<file path="config.mk">
export PLATFORM = asap7
export DESIGN_NAME = code_run_encoder_flat
export DESIGN_NICKNAME = d
export VERILOG_FILES = /design/src/rtl/code_run_encoder_pkg.sv /design/src/rtl/code_run_encoder_if.sv /design/src/rtl/code_run_encoder_run_fifo.sv /design/src/rtl/code_run_encoder.sv /design/src/flat_wrapper.sv
export SDC_FILE = /design/constraint.sdc
export NUM_CORES = 1
export LEC_CHECK = 0
export BUFFER_PORTS_ARGS = -buffer_cell BUFx3_ASAP7_75t_R
export CAP_MARGIN = 30
export CORE_MARGIN = 1.5
export CORE_UTILIZATION = 65
export CORNER = BC
export DETAILED_ROUTE_END_ITERATION = 10
export GPL_ROUTABILITY_DRIVEN = 0
export PLACE_DENSITY = 0.86
export SKIP_CTS_REPAIR_TIMING = 1
export SLEW_MARGIN = 40
export SYNTH_ARGS = -nofsm -noshare
export SYNTH_HDL_FRONTEND = slang
export SYNTH_SLANG_ARGS = --single-unit
</file>
<file path="constraint.sdc">
# times in ps, capacitances in fF
create_clock -name clk -period 445 [get_ports clk]
set_input_delay 0 -clock clk [delete_from_list [all_inputs] [get_ports clk]]
set_output_delay 0 -clock clk [all_outputs]
set_load 1 [all_outputs]
</file>
<file path="src/rtl/code_run_encoder_pkg.sv">
// ============================================================================
// Module : code_run_pkg
// Desc   : Shared widths, record layout and tracker action encoding for the
//          code run-length encoder.
// Rev    : 1.0  initial release
// ============================================================================
`default_nettype none

package code_run_pkg;

    localparam int CODE_W = 2;
    localparam int VAL_W  = 3;
    localparam int CNT_W  = 8;
    localparam int REC_W  = CODE_W + VAL_W + CNT_W;

    localparam logic [CNT_W-1:0] CNT_MAX = '1;

    // Record word is {code, val, len}, MSB to LSB.
    localparam int LEN_LSB  = 0;
    localparam int VAL_LSB  = CNT_W;
    localparam int CODE_LSB = CNT_W + VAL_W;

    typedef enum logic [2:0] {
        ACT_HOLD    = 3'd0,
        ACT_OPEN    = 3'd1,
        ACT_EXTEND  = 3'd2,
        ACT_RESTART = 3'd3,
        ACT_CLOSE   = 3'd4
    } run_act_t;

endpackage : code_run_pkg

`default_nettype wire

</file>
<file path="src/rtl/code_run_encoder_if.sv">
// ============================================================================
// Module : code_run_encoder_if
// Desc   : Sample input and record output bundle of the code run encoder.
// Rev    : 1.0  initial release
// ============================================================================
`default_nettype none

interface code_run_encoder_if #(
    parameter int CODE_W = 2,
    parameter int VAL_W  = 3,
    parameter int CNT_W  = 8
);
    logic              in_en;
    logic [CODE_W-1:0] in_code;
    logic [VAL_W-1:0]  in_val;
    logic              flush;
    logic              out_valid;
    logic              out_ready;
    logic [CODE_W-1:0] out_code;
    logic [VAL_W-1:0]  out_val;
    logic [CNT_W-1:0]  out_len;
    logic              overflow;

    modport master (
        output in_en, in_code, in_val, flush, out_ready,
        input  out_valid, out_code, out_val, out_len, overflow
    );

    modport slave (
        input  in_en, in_code, in_val, flush, out_ready,
        output out_valid, out_code, out_val, out_len, overflow
    );
endinterface : code_run_encoder_if

`default_nettype wire

</file>
<file path="src/rtl/code_run_encoder_run_fifo.sv">
// ============================================================================
// Module : run_fifo
// Desc   : Synchronous record FIFO; a push into a full FIFO is accepted only
//          when a pop happens on the same edge.
// Rev    : 1.0  initial release
// ============================================================================
`default_nettype none

module run_fifo #(
    parameter int WIDTH = 13,
    parameter int DEPTH = 4
) (
    input  wire logic             clk,
    input  wire logic             rst,
    input  wire logic             i_push,
    input  wire logic [WIDTH-1:0] i_data,
    input  wire logic             i_pop,
    output logic                  o_full,
    output logic                  o_empty,
    output logic [WIDTH-1:0]      o_head
);
    localparam int AW = (DEPTH > 1) ? $clog2(DEPTH) : 1;
    localparam logic [AW:0] c_FULL_CNT = (AW+1)'(DEPTH);

    logic [WIDTH-1:0] r_mem [DEPTH];
    logic [AW-1:0]    r_wr_ptr;
    logic [AW-1:0]    r_rd_ptr;
    logic [AW:0]      r_count;

    logic w_pop;
    logic w_push;

    assign o_full  = (r_count == c_FULL_CNT);
    assign o_empty = (r_count == '0);
    assign w_pop   = i_pop && !o_empty;
    // Full FIFO still takes a record when the head leaves on the same edge.
    assign w_push  = i_push && (!o_full || w_pop);
    assign o_head  = o_empty ? '0 : r_mem[r_rd_ptr];

    always_ff @(posedge clk) begin
        if (w_push) begin
            r_mem[r_wr_ptr] <= i_data;
        end
    end

    always_ff @(posedge clk or negedge rst) begin
        if (!rst) begin
            r_wr_ptr <= '0;
            r_rd_ptr <= '0;
            r_count  <= '0;
        end else begin
            if (w_push) begin
                r_wr_ptr <= r_wr_ptr + 1'b1;
            end
            if (w_pop) begin
                r_rd_ptr <= r_rd_ptr + 1'b1;
            end
            case ({w_push, w_pop})
                2'b10:   r_count <= r_count + 1'b1;
                2'b01:   r_count <= r_count - 1'b1;
                default: r_count <= r_count;
            endcase
        end
    end

endmodule : run_fifo

`default_nettype wire

</file>
<file path="src/rtl/code_run_encoder.sv">
// ============================================================================
// Module : code_run_encoder
// Desc   : Run-length encodes consecutive (code, value) samples into
//          {code, val, len} records delivered through a small FIFO.
// Rev    : 1.0  initial release
// ============================================================================
`default_nettype none

module code_run_encoder
    import code_run_pkg::*;
#(
    parameter int CODE_W = code_run_pkg::CODE_W,
    parameter int VAL_W  = code_run_pkg::VAL_W,
    parameter int CNT_W  = code_run_pkg::CNT_W,
    parameter int DEPTH  = 4
) (
    input  wire logic          clk,
    input  wire logic          rst,
    code_run_encoder_if.slave  bus
);
    localparam int c_REC_W    = CODE_W + VAL_W + CNT_W;
    localparam int c_VAL_LSB  = CNT_W;
    localparam int c_CODE_LSB = CNT_W + VAL_W;
    localparam logic [CNT_W-1:0] c_CNT_MAX = '1;

    logic              r_run_active;
    logic [CODE_W-1:0] r_run_code;
    logic [VAL_W-1:0]  r_run_val;
    logic [CNT_W-1:0]  r_run_len;
    logic              r_flush_pend;
    logic              r_overflow;

    run_act_t          w_act;
    logic              w_same;
    logic              w_push;
    logic [c_REC_W-1:0] w_rec;
    logic [c_REC_W-1:0] w_head;
    logic              w_full;
    logic              w_empty;

    assign w_same = (bus.in_code == r_run_code) && (bus.in_val == r_run_val);
    assign w_rec  = {r_run_code, r_run_val, r_run_len};

    // Every push emits the currently open run, so at most one push per edge.
    always_comb begin
        w_act  = ACT_HOLD;
        w_push = 1'b0;
        if (bus.in_en) begin
            if (!r_run_active) begin
                w_act = ACT_OPEN;
            end else if (w_same && (r_run_len != c_CNT_MAX)) begin
                w_act = ACT_EXTEND;
            end else begin
                w_act  = ACT_RESTART;
                w_push = 1'b1;
            end
        end else if ((bus.flush || r_flush_pend) && r_run_active) begin
            w_act  = ACT_CLOSE;
            w_push = 1'b1;
        end
    end

    always_ff @(posedge clk or negedge rst) begin
        if (!rst) begin
            r_run_active <= 1'b0;
            r_run_code   <= '0;
            r_run_val    <= '0;
            r_run_len    <= '0;
            r_flush_pend <= 1'b0;
            r_overflow   <= 1'b0;
        end else begin
            case (w_act)
                ACT_OPEN, ACT_RESTART: begin
                    r_run_active <= 1'b1;
                    r_run_code   <= bus.in_code;
                    r_run_val    <= bus.in_val;
                    r_run_len    <= CNT_W'(1);
                end
                ACT_EXTEND: begin
                    r_run_len <= r_run_len + 1'b1;
                end
                ACT_CLOSE: begin
                    r_run_active <= 1'b0;
                    r_run_len    <= '0;
                end
                default: begin
                    r_run_active <= r_run_active;
                end
            endcase

            // A flush seen alongside a sample is deferred to the next idle edge.
            if (bus.in_en) begin
                if (bus.flush) begin
                    r_flush_pend <= 1'b1;
                end
            end else begin
                r_flush_pend <= 1'b0;
            end

            if (w_push && w_full && !bus.out_ready) begin
                r_overflow <= 1'b1;
            end
        end
    end

    run_fifo #(
        .WIDTH (c_REC_W),
        .DEPTH (DEPTH)
    ) u_run_fifo (
        .clk     (clk),
        .rst     (rst),
        .i_push  (w_push),
        .i_data  (w_rec),
        .i_pop   (bus.out_ready),
        .o_full  (w_full),
        .o_empty (w_empty),
        .o_head  (w_head)
    );

    assign bus.out_valid = !w_empty;
    assign bus.out_code  = w_head[c_CODE_LSB +: CODE_W];
    assign bus.out_val   = w_head[c_VAL_LSB +: VAL_W];
    assign bus.out_len   = w_head[0 +: CNT_W];
    assign bus.overflow  = r_overflow;

endmodule : code_run_encoder

`default_nettype wire

</file>
<file path="src/flat_wrapper.sv">
// flat-port wrapper written by rule: the top's interface ports become plain ports
module code_run_encoder_flat import code_run_pkg::*;
#(
    parameter int CODE_W = code_run_pkg::CODE_W,
    parameter int VAL_W  = code_run_pkg::VAL_W,
    parameter int CNT_W  = code_run_pkg::CNT_W,
    parameter int DEPTH  = 4
)
  (clk, rst, bus_in_en, bus_in_code, bus_in_val, bus_flush, bus_out_ready, bus_out_valid, bus_out_code, bus_out_val, bus_out_len, bus_overflow);
  code_run_encoder_if #(.CODE_W(CODE_W), .VAL_W(VAL_W), .CNT_W(CNT_W)) bus_i ();
  input  wire logic clk;
  input  wire logic rst;
  input wire logic [$bits(bus_i.in_en)-1:0] bus_in_en;
  input wire logic [$bits(bus_i.in_code)-1:0] bus_in_code;
  input wire logic [$bits(bus_i.in_val)-1:0] bus_in_val;
  input wire logic [$bits(bus_i.flush)-1:0] bus_flush;
  input wire logic [$bits(bus_i.out_ready)-1:0] bus_out_ready;
  output wire logic [$bits(bus_i.out_valid)-1:0] bus_out_valid;
  output wire logic [$bits(bus_i.out_code)-1:0] bus_out_code;
  output wire logic [$bits(bus_i.out_val)-1:0] bus_out_val;
  output wire logic [$bits(bus_i.out_len)-1:0] bus_out_len;
  output wire logic [$bits(bus_i.overflow)-1:0] bus_overflow;
  assign bus_i.in_en = bus_in_en;
  assign bus_i.in_code = bus_in_code;
  assign bus_i.in_val = bus_in_val;
  assign bus_i.flush = bus_flush;
  assign bus_i.out_ready = bus_out_ready;
  assign bus_out_valid = bus_i.out_valid;
  assign bus_out_code = bus_i.out_code;
  assign bus_out_val = bus_i.out_val;
  assign bus_out_len = bus_i.out_len;
  assign bus_overflow = bus_i.overflow;
  code_run_encoder #(.CODE_W(CODE_W), .VAL_W(VAL_W), .CNT_W(CNT_W), .DEPTH(DEPTH)) u_core (.clk(clk), .rst(rst), .bus(bus_i));
endmodule
</file>
==> impl_metrics.ini, run 1 <==
[synthesis]
synth.most_common_cell = NAND2x1
syn-cell-area_sq_um = 55.5
synth-main-ff-cell = DFFHQNx1
avgSynthCellArea_sq_um = 0.137
yosys.area_share.adder = 0
synth_seq_cells = 75
synthTopCellsByArea = DFFHQNx1 (27%), DFFASRHQNx1 (16%), NAND2x1 (9.9%), OA21x2 (8.6%), OA211x2 (6.3%)
synth_common_cells = NAND2x1 (63), DFFHQNx1 (52), OA21x2 (47), INVx1 (38), AND2x2 (33)
yosysWarnings = 1
ys_seq_area_frac = 0.430
synth-async-reset-ratio = 0.307
synth-xor-area-share = 0.0318
synth_comb_area_leader = compound AO/OA/AOI/OAI gates
ys_types = 32
synth_cells = 404
synth_top_area_frac = 0.273
synth_top_area_cell = DFFHQNx1
synth_simple_gate_area_frac = 0.211
synth_compound_area_frac = 0.234

[clocking]
cts_sinks = 75
ctsLongestPathBuffers = 2
clock_tree.root_cell = BUFx2
insertion_delay_ps = 48
clkSlewWorstSetupHoldPaths_ps = 31
cts_tree = built
cts_max_level = 3
cts_buffers = 9

[die]
dieArea_sq_um = 150
fp.dieW_um = 12.2
die_h_um = 12.2
core-area_sq_um = 81.8
initial_core_util = 0.678
io_pins = 25
rows = 33

[power]
irDropWorstVdd_mv = 5.70
power_density_mw_per_mm2 = 21300
pwr-share-comb = 0.461
finalPower_mw = 1.31
p_sw_mw = 0.436
cellLeakagePower_nw = 35.2
switching_share = 0.333
seqPwrFrac = 0.395
p_int_mw = 0.873
p_clk_frac = 0.144

[routing]
remaining_drc_errors = 0
num_vias = 3696
vias_per_cell = 6.90
drt-pass1-iter-count = 4
wl_um = 956
wl_per_cell_um = 1.78
drt_iter0_drc = 55
antenna_left = 0

[cells_and_area]
drive_above_1_share = 0.432
final_area_sq_um = 61.6
antennaDiodeCount = 0
area_growth_syn_to_layout_pct = 11.1
utilization = 0.753
final_nets = 475

[placement]
dpl-instance-area_sq_um = 57.2
dp_hpwl_um = 625
pre_cts_ws_ps = 159
placement.io_buffers = 24

[critical_path]
crit_required_ps = 482
cp-start-kind = flop
crit_path_top_delay_cell = AND4x1
critPathCaptureType = flop
path_common_cell = NAND2x1
cp_num_buf_inv = 0
r2r_start = u_core.r_run_val[2]
cp_top_family = simple AND/OR/NAND/NOR gates
worstPathArrival_ps = 331
worst-setup-path-type = flop to flop
critical_path.startpoint = u_core.r_run_val[2]
crit_chain = XOR2x2 -> NAND2x1 -> OR5x2 -> AND4x1 -> NAND2x1 -> OA21x2
path_max_fanout = 27
cp_slowest_stage_delay_ps = 78

[timing]
setup_viol = 0
grt_setup_unrepaired = false
tns_ps = 0
max_freq_mhz = 3410
timing.final.ws_setup_ps = 151
tightest_slew_ps = 185
hold_viol_final = 0
final.min_clock_period_ps = 294
finClkSkew_ps = 5.82
period_share = 0.660
drv_slew = 0
slew_headroom = 0.420

[min_path]
min-delay-start = bus_out_ready
min_path_type = input port to flop

[global_routing]
overflow = 0
grt_pass1_wl_um = 1490
grt_max_degree = 55
grt_pass1_vias = 3278
grt_use_total = 0.0755

[flow_run]
maxCapViolCount = 0

[status]
outcome = complete, no violations
cells in the final DEF, fill, tap and decap left out, drive strengths merged:
cell type	count
AND2	33
NAND2	63
AOI22	1
AO21	4
DFFHQN	52
INV	41
AND3	5
OR5	2
TIEHI	23
NOR2	6
OR2	2
AOI21	28
DFFASRHQN	23
AO221	1
OR4	7
AND4	4
OR3	5
XOR2	7
BUF	74
OAI21	5
AOI211	1
OA21	47
OA211	30
NOR3	2
XNOR2	4
worst min-delay path, stage by stage:
cell	delay, ps
BUFx2	10
BUFx3	13
AND2x2	15
AOI21x1	6
OA211x2	21
cell families after synthesis:
| logic type | Yosys count |
|---|---|
| simple gates | 129 |
| compound gates | 117 |
| other cells | 1 |
| xor+xnor | 11 |
| flops | 75 |
| buf+inv | 71 |
state kept, by name, indices dropped and copies added (netlist names):
signal,cells
u_core.u_run_fifo.r_wr_ptr,2
u_core.r_run_active,1
u_core.r_run_val,3
u_core.u_run_fifo.r_rd_ptr,2
u_core.r_run_code,2
u_core.r_run_len,8
u_core.r_flush_pend,1
u_core.u_run_fifo.r_count,3
u_core.u_run_fifo.r_mem,52
u_core.bus.overflow,1
metal layers:
metal  up-vias  wire length [um]  track usage
M7           -                 0            0
M6           0                 0            0
M5           0                18       0.0173
M4          24                72       0.0234
M3         175               500        0.159
M2        2064               364        0.165
M1        1433                 -            -
layout make-up:
class,count,area [sq um]
multi-input combinational,257,26.4
sequential,75,23.9
fill,409,20.2
timing repair buffer,60,4.74
tap,66,1.92
inverter,39,1.76
clock buffer,14,1.75
tie,23,1.01
clock inverter,2,0.146
metrics by stage:
| stage | cells | hold WS (ps) |
|---|---|---|
| 6_report | 536 | 3.39 |
| 2_1_floorplan | 426 | -16.9 |
| 3_5_place_dp | 485 | 5.41 |
| 3_3_place_gp | 485 | 4.74 |
| 5_1_grt | 536 | 1.35 |
| 4_1_cts | 501 | -46.8 |
path summary, 6_finish.rpt:
kind,to,slack [ps],depth (start not counted)
setup / recovery,u_core.u_run_fifo.r_mem[3][5],151,6
hold / removal,u_core.u_run_fifo.r_count[2],3,5
max in group asynchronous,u_core.r_run_len[4],418,5
setup reg to reg,u_core.u_run_fifo.r_mem[3][5],151,6
min in group asynchronous,u_core.r_flush_pend,4,5
hold reg to reg,u_core.u_run_fifo.r_mem[0][0],38,1
power by group through the flow:
| stage | logic [mW] | registers [mW] | clock network, mW |
|---|---|---|---|
| after floorplan | 0.515 | 0.508 | 0 |
| after global placement | 0.589 | 0.525 | 0 |
| after detailed placement | 0.597 | 0.528 | 0 |
| after CTS | 0.598 | 0.518 | 0.189 |
| after global routing | 0.634 | 0.524 | 0.197 |
| final | 0.603 | 0.517 | 0.189 |
Note: power is estimated with default switching activity, not from simulation.
==> run 2, diff against run 1 <==
--- a/config.mk
+++ b/config.mk
@@ -8,11 +8,11 @@
 export BUFFER_PORTS_ARGS = -buffer_cell BUFx3_ASAP7_75t_R
 export CAP_MARGIN = 30
 export CORE_MARGIN = 1.5
-export CORE_UTILIZATION = 65
+export CORE_UTILIZATION = 61
 export CORNER = BC
 export DETAILED_ROUTE_END_ITERATION = 10
 export GPL_ROUTABILITY_DRIVEN = 0
-export PLACE_DENSITY = 0.86
+export PLACE_DENSITY = 0.82
 export SKIP_CTS_REPAIR_TIMING = 1
 export SLEW_MARGIN = 40
 export SYNTH_ARGS = -nofsm -noshare
==> constraint.sdc (replaced) <==
# times in ps, capacitances in fF
create_clock -name clk -period 300 [get_ports clk]
set_input_delay 0 -clock clk [delete_from_list [all_inputs] [get_ports clk]]
set_output_delay 0 -clock clk [all_outputs]
set_load 1 [all_outputs]
==> run 2 against run 1 <==
Against the previous run:
- power grew 49%
- clock power grew 56%
- wire length grew 0.42%
- non-clock buffer count grew 10
- register-to-register slack lost 97 ps
- via count shrank 1.4%
- largest power group unchanged
==> impl_metrics.ini, run 2 (same netlist as run 1, synthesis figures left out) <==
[status]
outcome = complete, no violations

[clocking]
cts_sinks = 75
clock_tree.root_cell = BUFx2
ctsLongestPathBuffers = 2
cts_buffers = 9
clkSlewWorstSetupHoldPaths_ps = 31
cts_max_level = 3
cts_tree = built
insertion_delay_ps = 48

[global_routing]
overflow = 0
grt_pass1_wl_um = 1490
grt_use_total = 0.0744
grt_max_degree = 49
grt_pass1_vias = 3202

[power]
cellLeakagePower_nw = 36.2
irDropWorstVdd_mv = 8.87
p_clk_frac = 0.150
switching_share = 0.339
p_sw_mw = 0.663
seqPwrFrac = 0.387
p_int_mw = 1.29
power_density_mw_per_mm2 = 31200
pwr-share-comb = 0.463

[timing]
max_freq_mhz = 4050
hold_viol_final = 0
setup_viol = 0
tns_ps = 0
drv_slew = 0
fin_hold_ws_ps = 8.01
final.min_clock_period_ps = 247
tightest_slew_ps = 103
period_share = 0.823
slew_headroom = 0.677
grt_setup_unrepaired = false
finClkSkew_ps = 4.25
timing.final.ws_setup_ps = 53.0

[cells_and_area]
area_growth_syn_to_layout_pct = 13.0
final_common_cell = NAND2x1
drive_above_1_share = 0.444
antennaDiodeCount = 0
final_nets = 485
mostFrequentLayoutCells = NAND2x1 (63), DFFHQNx1 (52), OA21x2 (47), BUFx2 (47), INVx1 (38)
largest_reg_flops = 52
reg_top3 = u_core.u_run_fifo.r_mem: 52 flops, u_core.r_run_len: 8 flops
largest_register = u_core.u_run_fifo.r_mem

[critical_path]
r2r_start = u_core.r_run_code[0]
cp_num_buf_inv = 2
crit_chain = BUFx6f -> OA211x2 -> OA21x2 -> BUFx3
cp-start-kind = flop
worstPathArrival_ps = 247
rrSetupSlack_ps = 54
path_max_fanout = 48
cp_slowest_stage_delay_ps = 67
cp_top_family = flip-flops
crit_required_ps = 300
cp.depth = 4
rr_worst_depth = 7
crit_path_end = bus_out_code[0]
regToRegEndpoint = u_core.u_run_fifo.r_mem[3][3]
critPathCaptureType = primary output
worst-setup-path-type = flop to primary output
critical_path.startpoint = u_core.u_run_fifo.r_rd_ptr[0]
crit_path_top_delay_cell = DFFASRHQNx1

[die]
core-area_sq_um = 87.2
die_h_um = 12.5
io_pins = 25
rows = 34
fp.dieW_um = 12.5
dieArea_sq_um = 157
initial_core_util = 0.636

[routing]
remaining_drc_errors = 0
wl_um = 960
vias_per_cell = 6.65
drt_iter0_drc = 110
num_vias = 3644
wl_per_cell_um = 1.75
antenna_left = 0
drt-pass1-iter-count = 4

[placement]
placement.io_buffers = 24
dp_hpwl_um = 627
pre_cts_ws_ps = 57.5

[flow_run]
maxCapViolCount = 0

[min_path]
min_path_type = input port to flop
## run 2: cell count changes in the layout (fill, tap and decap cells not counted), sizes merged
cell  delta
BUF      +7
INV      +3
## run 2: stage by stage
step / utilization / cells / total power [mW] / cell area, sq um
6_report: 0.718 / 548 / 1.96 / 62.7
5_1_grt: 0.718 / 548 / 2.03 / 62.7
4_1_cts: 0.687 / 510 / 1.95 / 59.9
3_5_place_dp: 0.664 / 494 / 1.67 / 57.9
3_3_place_gp: 0.664 / 494 / 1.66 / 57.9
2_1_floorplan: - / 426 / 1.52 / 56.4
## run 2: power by group through the flow
| stage | clock network, mW | logic, mW | registers, mW |
|---|---|---|---|
| after floorplan | 0 | 0.764 | 0.753 |
| after global placement | 0 | 0.887 | 0.770 |
| after detailed placement | 0 | 0.897 | 0.774 |
| after CTS | 0.294 | 0.899 | 0.758 |
| after global routing | 0.307 | 0.953 | 0.768 |
| final | 0.294 | 0.905 | 0.758 |
## run 2: tightest hold or removal path, stage by stage
cell and delay (ps):
BUFx2 11, BUFx2 12, BUFx3 12, OA21x2 22
AND3x1 13
## run 2: layout make-up
cell class	instances	area [sq um]
Clock inverter	5	0.467
Sequential cell	75	23.9
Timing Repair Buffer	70	5.63
Fill cell	438	24.6
Clock buffer	11	1.53
Tie cell	23	1.01
Multi-Input combinational cell	257	26.4
Tap cell	68	1.98
Inverter	39	1.76
## run 2: worst min-delay path by stage
stage	from	endpoint	slack (ps)	cells past startpoint
after floorplan	rst	u_core.bus.overflow	-17	0
after global placement	rst	u_core.u_run_fifo.r_count[2]	5	1
after detailed placement	rst	u_core.u_run_fifo.r_count[2]	5	1
after CTS	rst	u_core.u_run_fifo.r_count[2]	-48	1
after global routing	bus_in_en	u_core.r_run_len[6]	6	5
final	bus_in_en	u_core.r_run_len[6]	8	5
## run 2: layer usage
layer | wire [um] | vias to the layer above | part of all wire | GRT usage
M1 | - | 1453 | - | -
M2 | 365 | 1987 | 0.38 | 0.168
M3 | 490 | 180 | 0.51 | 0.151
M4 | 80 | 24 | 0.083 | 0.0220
M5 | 24 | 0 | 0.025 | 0.0219
M6 | 0 | 0 | 0 | 0
M7 | 0 | - | 0 | 0
==> run 3, diff against run 2 <==
==> constraint.sdc (replaced) <==
# times in ps, capacitances in fF
create_clock -name clk -period 250 [get_ports clk]
set_input_delay 0 -clock clk [delete_from_list [all_inputs] [get_ports clk]]
set_output_delay 0 -clock clk [all_outputs]
set_load 1 [all_outputs]
==> run 3 against run 2 <==
Against the previous run:
- via count rose by 0.99%
- power rose by 19%
- flip-flop and latch count did not move
- largest power group unchanged
- global-route usage barely moved
- non-clock buffer count rose by 8
==> impl_metrics.ini, run 3 (same netlist as run 1, synthesis figures left out) <==
[cells_and_area]
antennaDiodeCount = 0
area_growth_syn_to_layout_pct = 14.0
mostFrequentLayoutCells = NAND2x1 (63), DFFHQNx1 (52), OA21x2 (47)
final_nets = 493
reg_top3 = u_core.u_run_fifo.r_mem: 52 flops, u_core.r_run_len: 8 flops
final_common_cell = NAND2x1
utilization = 0.725
drive_above_1_share = 0.451
largest_register = u_core.u_run_fifo.r_mem
largest_reg_flops = 52

[critical_path]
path_max_fanout = 13
critPathCaptureType = flop
worst-setup-path-type = flop to flop
cp-start-kind = flop
worstPathArrival_ps = 270
crit_chain = INVx1 -> OA211x2 -> OR5x2 -> AND4x1 -> AND2x2 -> AOI21x1
crit_required_ps = 285
crit_path_top_delay_cell = DFFASRHQNx1
cp_slowest_stage_delay_ps = 51

[routing]
m4_length_um = 77
wl_um = 969
wl_per_cell_um = 1.74
antenna_left = 0
num_vias = 3680
vias_per_cell = 6.62
drt_iter0_drc = 46
wl_m3_um = 502
wl_m2_um = 364
remaining_drc_errors = 0
drt-pass1-iter-count = 2

[timing]
drv_slew = 0
setup_viol = 0
finClkSkew_ps = 4.18
tightest_slew_ps = 93.0
slew_headroom = 0.709
max_freq_mhz = 4260
grt_setup_unrepaired = false
hold_viol_final = 0
tns_ps = 0
final.min_clock_period_ps = 235
period_share = 0.939

[placement]
dp_hpwl_um = 655
placement.io_buffers = 24

[clocking]
cts_max_level = 3
cts_sinks = 75
cts_buffers = 9
ctsLongestPathBuffers = 2
clock_tree.root_cell = BUFx2
cts_tree = built
clkSlewWorstSetupHoldPaths_ps = 26
insertion_delay_ps = 47

[min_path]
min_path_type = input port to flop

[die]
fp.dieW_um = 12.5
io_pins = 25
rows = 34
dieArea_sq_um = 157
die_h_um = 12.5
core-area_sq_um = 87.2
initial_core_util = 0.636

[power]
p_int_mw = 1.54
pwr-share-comb = 0.480
seqPwrFrac = 0.385
switching_share = 0.336
finalPower_mw = 2.32
p_clk_frac = 0.135
cellLeakagePower_nw = 37.0
irDropWorstVdd_mv = 10.9
p_sw_mw = 0.779
power_density_mw_per_mm2 = 36700

[global_routing]
grt_max_degree = 55
grt_pass1_vias = 3343
grt_pass1_wl_um = 1500
overflow = 0
grt_use_total = 0.0742

[status]
outcome = complete, no violations

[flow_run]
maxCapViolCount = 0
## run 3: changes by cell type in the layout (fill, tap and decap cells not counted), sizes merged
cell  delta
BUF     +10
INV      -2
## run 3: worst paths after layout
kind,cells past startpoint,endpoint,slack [ps],from
setup / recovery,6,u_core.u_run_fifo.r_mem[0][2],15,u_core.r_run_active
hold / removal,5,u_core.bus.overflow,2,bus_out_ready
setup reg to reg,6,u_core.u_run_fifo.r_mem[0][2],15,u_core.r_run_active
hold reg to reg,1,u_core.u_run_fifo.r_mem[2][1],38,u_core.u_run_fifo.r_mem[2][1]
max in group asynchronous,5,u_core.r_run_code[1],224,rst
min in group asynchronous,5,u_core.r_run_len[3],3,rst
## run 3: power groups by stage
stage | Clock, mW | Sequential (mW) | Combinational [mW]
after floorplan | 0 | 0.903 | 0.917
after global placement | 0 | 0.908 | 1.09
after detailed placement | 0 | 0.913 | 1.10
after CTS | 0.313 | 0.894 | 1.10
after global routing | 0.328 | 0.905 | 1.17
final | 0.314 | 0.893 | 1.11
## run 3: through the flow
step | instance area (sq um) | hold slack (ps) | setup WS [ps] | cells
floorplan | 56.4 | -16.9 | 28.6 | 426
global placement | 59.1 | 5.68 | 24.9 | 507
detailed placement | 59.1 | 4.73 | 23.0 | 507
CTS | 60.9 | -47.5 | 19.3 | 523
global route | 63.3 | 0.885 | 9.22 | 556
finish | 63.3 | 2.09 | 15.2 | 556
## run 3: layout make-up
class | instances | area, sq um
clock buffers | 13 | 1.56
flip-flops and latches | 75 | 23.9
repair buffers | 78 | 6.46
inverters | 39 | 1.76
clock inverters | 3 | 0.190
well taps | 68 | 1.98
fillers | 455 | 24.0
tie cells | 23 | 1.01
multi-input cells | 257 | 26.4
## run 3: metal layers
metal,vias to the layer above,share of wire,track usage
M1,1469,-,-
M2,2015,0.38,0.169
M3,171,0.52,0.151
M4,25,0.079,0.0187
M5,0,0.025,0.0229
M6,0,0,0
M7,-,0,0
## run 3: worst max-delay path, delay by kind of cell, from the launching register on
| family | cells | cell delay, ps |
|---|---|---|
| flip-flops | 1 | 51 |
| buffers and inverters | 1 | 15 |
| AO/OA/AOI/OAI | 2 | 44 |
| AND/OR/NAND/NOR | 3 | 110 |
